--- config.mk ---
export PLATFORM = ihp-sg13g2
export DESIGN_NAME = wb_write_arbiter
export DESIGN_NICKNAME = d
export VERILOG_FILES = /design/src/rtl/armv8_pkg.sv /design/src/rtl/wb_fifo.sv /design/src/rtl/wb_write_arbiter.sv
export SDC_FILE = /design/constraint.sdc
export NUM_CORES = 1
export LEC_CHECK = 0
export ABC_AREA = 1
export BUFFER_PORTS_ARGS = -buffer_cell sg13g2_buf_2
export CORE_MARGIN = 24
export CORE_UTILIZATION = 57
export CTS_CLUSTER_DIAMETER = 100
export DETAILED_ROUTE_END_ITERATION = 16
export HOLD_SLACK_MARGIN = 0.1
export PLACE_DENSITY = 0.82
export SLEW_MARGIN = 10
export SYNTH_ARGS = -nofsm -noshare
export SYNTH_HDL_FRONTEND = slang
export SYNTH_HIERARCHICAL = 1
export SYNTH_SLANG_ARGS = --single-unit
export TNS_END_PERCENT = 1
--- constraint.sdc ---
create_clock -name i_clk -period 1.7 [get_ports i_clk]
set_clock_uncertainty 0.05 [all_clocks]
set_input_delay 0.255 -clock i_clk [delete_from_list [all_inputs] [get_ports i_clk]]
set_output_delay 0.255 -clock i_clk [all_outputs]
set_load 0.01 [all_outputs]
--- src/rtl/armv8_pkg.sv ---
// Shared ARMv8 register-file constants and the write-back queue entry type.
package armv8_pkg;

    localparam int REG_AW = 5;
    localparam int REG_DW = 64;
    localparam logic [REG_AW-1:0] XZR_ADDR = 5'd31;

    typedef struct packed {
        logic [REG_AW-1:0] rd;
        logic [REG_DW-1:0] data;
    } wb_entry_t;

endpackage

--- src/rtl/wb_fifo.sv ---
// Circular write-back buffer: two enqueue ports (a older than b), one
// unconditional pop per cycle while non-empty, per-entry valid export.
module wb_fifo
    import armv8_pkg::*;
#(
    parameter int DEPTH = 4
) (
    input  logic                    clk,
    input  logic                    rst,
    input  logic                    push_a,
    input  wb_entry_t               entry_a,
    input  logic                    push_b,
    input  wb_entry_t               entry_b,
    output wb_entry_t [DEPTH-1:0]   entries,
    output logic [DEPTH-1:0]        valid,
    output logic [$clog2(DEPTH)-1:0] rd_ptr,
    output logic [$clog2(DEPTH):0]  count,
    output logic                    dropped
);

    localparam int PW = $clog2(DEPTH);
    localparam int CW = PW + 1;

    wb_entry_t [DEPTH-1:0] mem;
    logic [PW-1:0] wr_ptr;
    logic [PW-1:0] wr_ptr_b;
    logic [CW-1:0] n_enq;
    logic          deq;
    logic          take_a;
    logic          take_b;
    int            space;

    // The slot popped this edge is reusable, so a full buffer still takes one entry.
    always_comb begin
        deq      = (count != '0);
        space    = DEPTH - int'(count) + int'(deq);
        take_a   = push_a && (space >= 1);
        take_b   = push_b && (space >= (take_a ? 2 : 1));
        dropped  = (push_a && !take_a) || (push_b && !take_b);
        n_enq    = CW'(take_a) + CW'(take_b);
        wr_ptr_b = wr_ptr + PW'(1);
    end

    always_ff @(posedge clk) begin
        if (rst) begin
            wr_ptr <= '0;
            rd_ptr <= '0;
            count  <= '0;
        end else begin
            wr_ptr <= wr_ptr + PW'(n_enq);
            rd_ptr <= rd_ptr + PW'(deq);
            count  <= count + n_enq - CW'(deq);
        end
    end

    always_ff @(posedge clk) begin
        if (!rst && take_a) begin
            mem[wr_ptr] <= entry_a;
        end
        if (!rst && take_b) begin
            mem[take_a ? wr_ptr_b : wr_ptr] <= entry_b;
        end
    end

    always_comb begin
        logic [PW-1:0] age;
        age = '0;
        for (int i = 0; i < DEPTH; i++) begin
            age      = PW'(i) - rd_ptr;
            valid[i] = ({1'b0, age} < count);
        end
    end

    assign entries = mem;

endmodule

--- src/rtl/wb_write_arbiter.sv ---
// Register-file write-port master: queues ALU/load results, drains one per cycle,
// flags pending-write hazards. Define WB_FORWARD_EN to forward the youngest pending data.
module wb_write_arbiter
    import armv8_pkg::*;
#(
    parameter int DEPTH = 4,
    parameter int DW    = REG_DW,
    parameter int AW    = REG_AW
) (
    input  logic          i_clk,
    input  logic          i_rst,
    input  logic          i_memValid,
    input  logic [AW-1:0] i_memRd,
    input  logic [DW-1:0] i_memData,
    input  logic          i_aluValid,
    input  logic [AW-1:0] i_aluRd,
    input  logic [DW-1:0] i_aluData,
    output logic          o_stall,
    output logic          o_overflow,
    output logic          o_regWr,
    output logic [AW-1:0] o_rd,
    output logic [DW-1:0] o_dataWr,
    input  logic [AW-1:0] i_rn,
    input  logic [AW-1:0] i_rm,
    output logic          o_hazRn,
    output logic          o_hazRm,
    output logic [DW-1:0] o_fwdRn,
    output logic [DW-1:0] o_fwdRm
);

    localparam int PW = $clog2(DEPTH);
    localparam int CW = PW + 1;

    wb_entry_t [DEPTH-1:0] entries;
    wb_entry_t             entry_mem;
    wb_entry_t             entry_alu;
    wb_entry_t             head;
    logic [DEPTH-1:0]      valid;
    logic [PW-1:0]         rd_ptr;
    logic [CW-1:0]         count;
    logic                  dropped;
    logic                  push_mem;
    logic                  push_alu;
    logic                  overflow;

    assign push_mem  = i_memValid && (i_memRd != XZR_ADDR);
    assign push_alu  = i_aluValid && (i_aluRd != XZR_ADDR);
    assign entry_mem = '{rd: i_memRd, data: i_memData};
    assign entry_alu = '{rd: i_aluRd, data: i_aluData};

    // The load is the older instruction, so it takes the first slot.
    wb_fifo #(
        .DEPTH (DEPTH)
    ) u_fifo (
        .clk     (i_clk),
        .rst     (i_rst),
        .push_a  (push_mem),
        .entry_a (entry_mem),
        .push_b  (push_alu),
        .entry_b (entry_alu),
        .entries (entries),
        .valid   (valid),
        .rd_ptr  (rd_ptr),
        .count   (count),
        .dropped (dropped)
    );

    always_ff @(posedge i_clk) begin
        if (i_rst) begin
            overflow <= 1'b0;
        end else if (dropped) begin
            overflow <= 1'b1;
        end
    end

    assign head       = entries[rd_ptr];
    assign o_regWr    = (count != '0);
    assign o_rd       = o_regWr ? head.rd : '0;
    assign o_dataWr   = o_regWr ? head.data : '0;
    assign o_stall    = (count > CW'(DEPTH - 2));
    assign o_overflow = overflow;

    // Walk oldest to youngest so the last match seen is the youngest.
    always_comb begin
        logic [PW-1:0] idx;
        idx     = '0;
        o_hazRn = 1'b0;
        o_hazRm = 1'b0;
        o_fwdRn = '0;
        o_fwdRm = '0;
        for (int k = 0; k < DEPTH; k++) begin
            idx = rd_ptr + PW'(k);
            if (valid[idx] && (entries[idx].rd == i_rn) && (i_rn != XZR_ADDR)) begin
                o_hazRn = 1'b1;
`ifdef WB_FORWARD_EN
                o_fwdRn = entries[idx].data;
`endif
            end
            if (valid[idx] && (entries[idx].rd == i_rm) && (i_rm != XZR_ADDR)) begin
                o_hazRm = 1'b1;
`ifdef WB_FORWARD_EN
                o_fwdRm = entries[idx].data;
`endif
            end
        end
    end

endmodule

==> metrics, run 1 <==
status complete, but fails checks; violated checks setup timing; Slowest-stage cell, CP dfrbpq_2; row cnt 61; CP Capture Point o_hazRn; Max clock buf depth 3; RePlAce Congestion 0.595; Avg Inst Size Synth 13.0 um^2; Layout area overhead 24.8%; Port Buffers 225; worst setup margin -0.226 ns; max-fanout violation count 0; WP data required 1.39 ns; vias post-DR 17489; area fraction of the dominant cell type after synthesis 0.436; total gr overflow 0; flop2flop setup slack 0.02 ns; Place WS -0.144 ns; Final ANT Viol Nets 0; Metal3 Resource Use GR 0.192; delay of the slowest critical-path stage 0.23 ns; worst path cell trace buf_2 > o21ai_1 > o21ai_1 > nand2_2 > nor2_2 > a21oi_2 > nand2_2 > nand2_2 > nand2_1 > nor2_1 > nand3_1 > nand2_1 > nor2_2 > nor2b_2 > buf_2; Die X 285 um; sequential share of power 0.463; cts bufs inserted 45; largest fanout on the critical path 8; Global Route Metal2 Usage 0.311; share of layout cells above drive strength 1 0.183; vias per inst 5.56; register clock-pin slew on the reported worst setup and hold paths 0.03 ns; Int Pwr 21.7 mW; RSZ-0062 raised after global routing yes; achievable frequency 0.519 GHz; Worst Hold Class input pin to flop; critical path startpoint category flop; WP depth 15; DRC Markers 0; Metal2 WL 41.1 mm; drt pass-1 iters 5; leakage power 1180 nW; synth top area cells dfrbpq_1 (44%), nand2_1 (17%), nor2_1 (8.5%), a21oi_1 (8.3%), buf_1 (4.2%); worst reg2reg path endpoint u_fifo/entries[13]$_DFF_P_; clock power share 0.185; core footprint 54500 um^2; Yosys warnings 4; Taps Inserted 0; Comb power frac 0.352; final number of setup-violating endpoints 66; hold_ws 0.126 ns; placed cell count 3074; Cells after Synth 2461; Switch Pwr 9.73 mW; vias in the first global route 17247; post-detailed-route wirelength per cell 25.2 um; critical path launch point u_fifo/rd_ptr[1]$_SDFF_PP0_; reg2reg start u_fifo/count[1]$_SDFF_PP0_; H-tree levels 3; NumNets Final 3293; DP HPWL 63.9 mm; Sw Share 0.309; Final Power 31.5 mW; Crit path max-delay family simple AND/OR/NAND/NOR gates; worst slew pin tran 0.333 ns; Worst setup EP type output port; MaxCap Viol Count 0; initial antenna violation count 0; CP most frequent cell nand2_2; CP Buf/Inv Count 2; first-pass GRT wire length 120 mm; WL Metal4 4.15 mm; CTS tree built; GRT Total Usage 0.123; Power Dens Cells 791 nW/um^2; Clock Root Buffer buf_8; pins over their slew limit 0; mapped cell area 31900 um^2; Worst R2R Path Depth 13; wirelength, routed 79.1 mm; Die Ht 285 um; crit path DAT 1.62 ns; final core area utilization 0.731; Top Usage Layer GRT Metal2; Seq/Total Area, Yosys 0.436; Worst-Skew Late Latency 0.30 ns; Metal4 usage 0.00359; antenna fix cells 0; period utilization 1.13; number of synthesized register bits 284; Slew headroom 0.867; Finished Layout Cells 3144; clk sinks 284; Metal3 WL 33.8 mm; WS Path Type flop to output port; min Tclk post-route 1.93 ns; largest net degree at the start of global routing 9; First DRT Iteration DRCs 1085; Max VDD drop 23300 uV; I/O pins 354; Yosys top cell by area dfrbpq_1; post-synthesis cell type count 25; endpoints failing hold 0; Starting Density 0.586; Die ar. 81000 um^2
-- area by class of cell --
class	instances	area, um^2
inverters	175	971
repair buffers	501	5480
clock buffers	49	2030
fillers	2570	14600
clock inverters	1	10.9
flip-flops and latches	284	13900
tie cells	412	2990
multi-input cells	1722	14400
-- flip-flops by register name, indices dropped and copies added (netlist names) --
name and flops:
u_fifo/entries 276, o_overflow 1, u_fifo/wr_ptr 2, u_fifo/rd_ptr 2
u_fifo/count 3
-- worst min path at each step --
| stage | slack (ns) | cells past startpoint | to | from |
|---|---|---|---|---|
| 3_5_place_dp | 0.23 | 2 | u_fifo/entries[101]$_DFF_P_ | u_fifo/entries[101]$_DFF_P_ |
| 3_3_place_gp | 0.23 | 2 | u_fifo/entries[81]$_DFF_P_ | u_fifo/entries[81]$_DFF_P_ |
| 6_report | 0.13 | 3 | u_fifo/entries[174]$_DFF_P_ | i_aluData[36] |
| 5_1_grt | 0.10 | 3 | u_fifo/entries[88]$_DFF_P_ | i_aluData[19] |
| 2_1_floorplan | 0.22 | 2 | u_fifo/entries[132]$_DFF_P_ | u_fifo/entries[132]$_DFF_P_ |
| 4_1_cts | 0.10 | 3 | u_fifo/entries[267]$_DFF_P_ | i_aluData[60] |
-- per-layer routing --
layer / part of all wire / up-vias
Metal5: 0.00077 / -
Metal4: 0.052 / 10
Metal3: 0.43 / 666
Metal2: 0.52 / 7942
Metal1: - / 8871
-- through the flow --
step / setup TNS, ns / instance area [um^2]
floorplan: 0 / 34900
global placement: -0.567 / 37100
detailed placement: -17.24 / 37100
CTS: -5.39 / 39500
global route: -14.76 / 39800
finish: -6.59 / 39800
-- power groups by stage --
| stage | clock (mW) | combinational (mW) | sequential, mW |
|---|---|---|---|
| after global placement | 0 | 9.87 | 14.5 |
| after CTS | 5.81 | 10.6 | 14.6 |
| after detailed placement | 0 | 10.2 | 14.6 |
| final | 5.81 | 11.1 | 14.6 |
| after floorplan | 0 | 6.75 | 14.2 |
| after global routing | 6.04 | 12.3 | 14.8 |
-- logic make-up after synthesis --
family	count (synthesis)	share of synthesized area
xor gates and xnor gates	23	0.0105
DFF	284	0.436
other	3	0.000683
and+or+nand+nor	1263	0.301
buffers and inverters	452	0.117
AOI/OAI and AO/OA	436	0.135
-- worst reg2reg max path: stages (launching register included) --
cell and delay (ns):
dfrbpq_2 0.21, buf_1 0.08, buf_1 0.10, nor2_2 0.08, nor2b_2 0.07, nor2_2 0.11, nand3_1 0.12, nand2_1 0.08
nor2_2 0.05, nor2b_1 0.14, buf_2 0.20, buf_1 0.14, nand2_1 0.07, nand2_1 0.07
-- cells in the mapped netlist --
master and number:
nand3_1 61, nor3_1 6, xnor2_1 23, a21oi_1 292, a221oi_1 64, nand4_1 2, inv_1 174, inv_2 1
nor2_2 10, nand2_2 57, a21o_1 1, nor2b_1 7, tielo 1, o21ai_1 79, nor2_1 372, nor4_2 1
buf_4 30, buf_8 19, tiehi 2, nand2_1 741, nor2b_2 6, dfrbpq_1 284, buf_2 39, buf_16 4
buf_1 185
-- cell usage in the layout, fill, tap and decap left out --
cell	n
a21o_1	1
a21oi_1	290
a21oi_2	2
a221oi_1	64
buf_1	100
buf_16	41
buf_2	291
buf_4	51
buf_8	62
dfrbpq_1	281
dfrbpq_2	3
dlygate4sd3_1	5
inv_1	169
inv_2	4
inv_4	3
nand2_1	707
nand2_2	91
nand3_1	61
nand4_1	2
nor2_1	365
nor2_2	17
nor2b_1	5
nor2b_2	8
nor3_1	5
nor3_2	1
nor4_2	1
o21ai_1	79
tiehi	284
tielo	128
xnor2_1	23
-- repair_timing --
item | 4_1_cts | 5_1_grt
endpoints found under the hold margin | 5 | 1
pin swaps | 20 | 26
gates resized for setup | 57 | 53
cloned | 0 | 0
setup buffers | 2 | 13
hold buffers | 4 | 1
endpoints found under the setup margin | 72 | 116
No activity file was read; power rests on OpenSTA's default activity.
==> run 2: changes to the inputs <==
--- a/config.mk
+++ b/config.mk
@@ -12,7 +12,7 @@
 export CTS_CLUSTER_DIAMETER = 100
 export DETAILED_ROUTE_END_ITERATION = 16
 export HOLD_SLACK_MARGIN = 0.1
-export PLACE_DENSITY = 0.82
+export PLACE_DENSITY = 0.84
 export SLEW_MARGIN = 10
 export SYNTH_ARGS = -nofsm -noshare
 export SYNTH_HDL_FRONTEND = slang
==> run 2 against run 1 <==
  * The run still ends with setup timing unresolved
  * Combinational power hardly changed
  * Power increased by 0.56%
  * Global-route usage rose by 0.35 points
  * First-iteration DRC count up 15%
  * Register-to-register slack about the same
  * Sequential power barely moved
  * Count of clock-buffer cells in the layout is the same
  * Cell area hardly changed
  * Clock power barely moved
  * Fmax shrank 2.2%
  * Final cell count down 0.35%
  * Sequential cell count did not move
==> metrics, run 2 (same netlist as run 1, synthesis figures left out) <==
status complete, but fails checks; violated checks setup timing; CTS tree built; Metal3 WL 34.0 mm; WL Metal4 5.36 mm; Clock Root Buffer buf_8; commonest non-fill, non-tap cell in the layout nand2_1; Worst-Skew Late Latency 0.30 ns; leakage power 1180 nW; Crit path max-delay family simple AND/OR/NAND/NOR gates; pins over their slew limit 0; first-pass GRT wire length 122 mm; endpoints failing hold 0; clk sinks 284; delay of the slowest critical-path stage 0.25 ns; max reg flops 276; Die X 285 um; CP most frequent cell nand2_2; post-detailed-route wirelength per cell 26.1 um; Place WS -0.0775 ns; Port Buffers 225; First DRT Iteration DRCs 1245; Starting Density 0.586; final core area utilization 0.731; Power Dens Cells 796 nW/um^2; DRC Markers 0; Metal2 WL 42.5 mm; vias in the first global route 17161; Worst setup EP type output port; worst setup margin -0.269 ns; CP Buf/Inv Count 3; largest net degree at the start of global routing 9; largest fanout on the critical path 8; vias per inst 5.64; Taps Inserted 0; RSZ-0062 raised after global routing yes; final instance area 39800 um^2; worst path cell trace buf_8 > inv_4 > o21ai_1 > o21ai_1 > nand2_2 > nor2_2 > a21oi_2 > nand2_2 > nand2_2 > nand2_2 > nor2_2 > nand3_1 > nand2_2 > nor2_2 > nor2b_2 > buf_2; Storage cell area 13900 um^2; Slowest-stage cell, CP dfrbpq_2; critical path startpoint category flop; Slew headroom 0.879; GRT Total Usage 0.127; WP data required 1.39 ns; crit path DAT 1.66 ns; critical path launch point u_fifo/rd_ptr[1]$_SDFF_PP0_; core footprint 54500 um^2; Final ANT Viol Nets 0; Max VDD drop 30200 uV; Final Power 31.7 mW; Die ar. 81000 um^2; MaxCap Viol Count 0; wirelength, routed 81.9 mm; most frequent cells in the layout nand2_1 (700), nor2_1 (363), buf_2 (291); reg2reg start u_fifo/count[1]$_SDFF_PP0_; NumNets Final 3282; final number of setup-violating endpoints 62; antenna fix cells 0; vias post-DR 17656; cts bufs inserted 45; share of layout cells above drive strength 1 0.186; I/O pins 354; initial antenna violation count 0; total gr overflow 0; register clock-pin slew on the reported worst setup and hold paths 0.03 ns; dpl cell area 36900 um^2; placed cell count 3060; # fillers 2584; period utilization 1.16; max-fanout violation count 0; worst slew pin tran 0.304 ns; WS Path Type flop to output port; row cnt 61; achievable frequency 0.508 GHz; Die Ht 285 um; Worst Hold Class input pin to flop; drt pass-1 iters 7; RePlAce Congestion 0.585; DP HPWL 65.2 mm; H-tree levels 3; Layout area overhead 24.7%; Max clock buf depth 3; min Tclk post-route 1.97 ns; hold_ws 0.136 ns; Fin Setup TNS -5.95 ns; Finished Layout Cells 3133; Multi-input gate area 14400 um^2; Hold Startpoint i_aluData[8]
-- run 2: area by class of cell --
| cell class | instances | share of cell area |
|---|---|---|
| Clock buffer | 49 | 0.0509 |
| Clock inverter | 1 | 0.000274 |
| Inverter | 175 | 0.0244 |
| Multi-Input combinational cell | 1722 | 0.363 |
| Sequential cell | 284 | 0.350 |
| Tie cell | 412 | 0.0752 |
| Timing Repair Buffer | 490 | 0.136 |
-- run 2: worst paths after layout --
kind | end | slack (ns) | cells after the start
hold / removal | u_fifo/entries[8]$_DFF_P_ | 0.14 | 3
setup / recovery | o_hazRn | -0.27 | 16
hold reg to reg | u_fifo/entries[36]$_DFF_P_ | 0.24 | 2
setup reg to reg | u_fifo/entries[212]$_DFF_P_ | 0.02 | 13
-- run 2: what timing repair did --
item	in CTS	in global routing
pin swaps	36	15
gates resized for setup	96	43
setup endpoints to repair	72	133
setup buffers	11	5
endpoints found under the hold margin	7	3
hold buffers	5	2
gates cloned	0	0
-- run 2: tightest hold or removal path, delay by kind of cell --
family / cells / cell delay [ns]
AO/OA/AOI/OAI: 1 / 0.07
buffers and inverters: 1 / 0.08
AND/OR/NAND/NOR: 1 / 0.03
-- run 2: routing by layer --
metal | part of all wire | vias up | global-route usage
Metal1 | - | 8830 | -
Metal2 | 0.52 | 7947 | 0.324
Metal3 | 0.42 | 871 | 0.191
Metal4 | 0.065 | 8 | 0.00644
Metal5 | 0.00015 | - | 0
-- run 2: power by group --
part / total (mW) / switching [mW] / internal (mW)
combinational: 11.2 / 6.58 / 4.66
clock: 5.81 / 2.01 / 3.80
sequential: 14.6 / 1.23 / 13.4
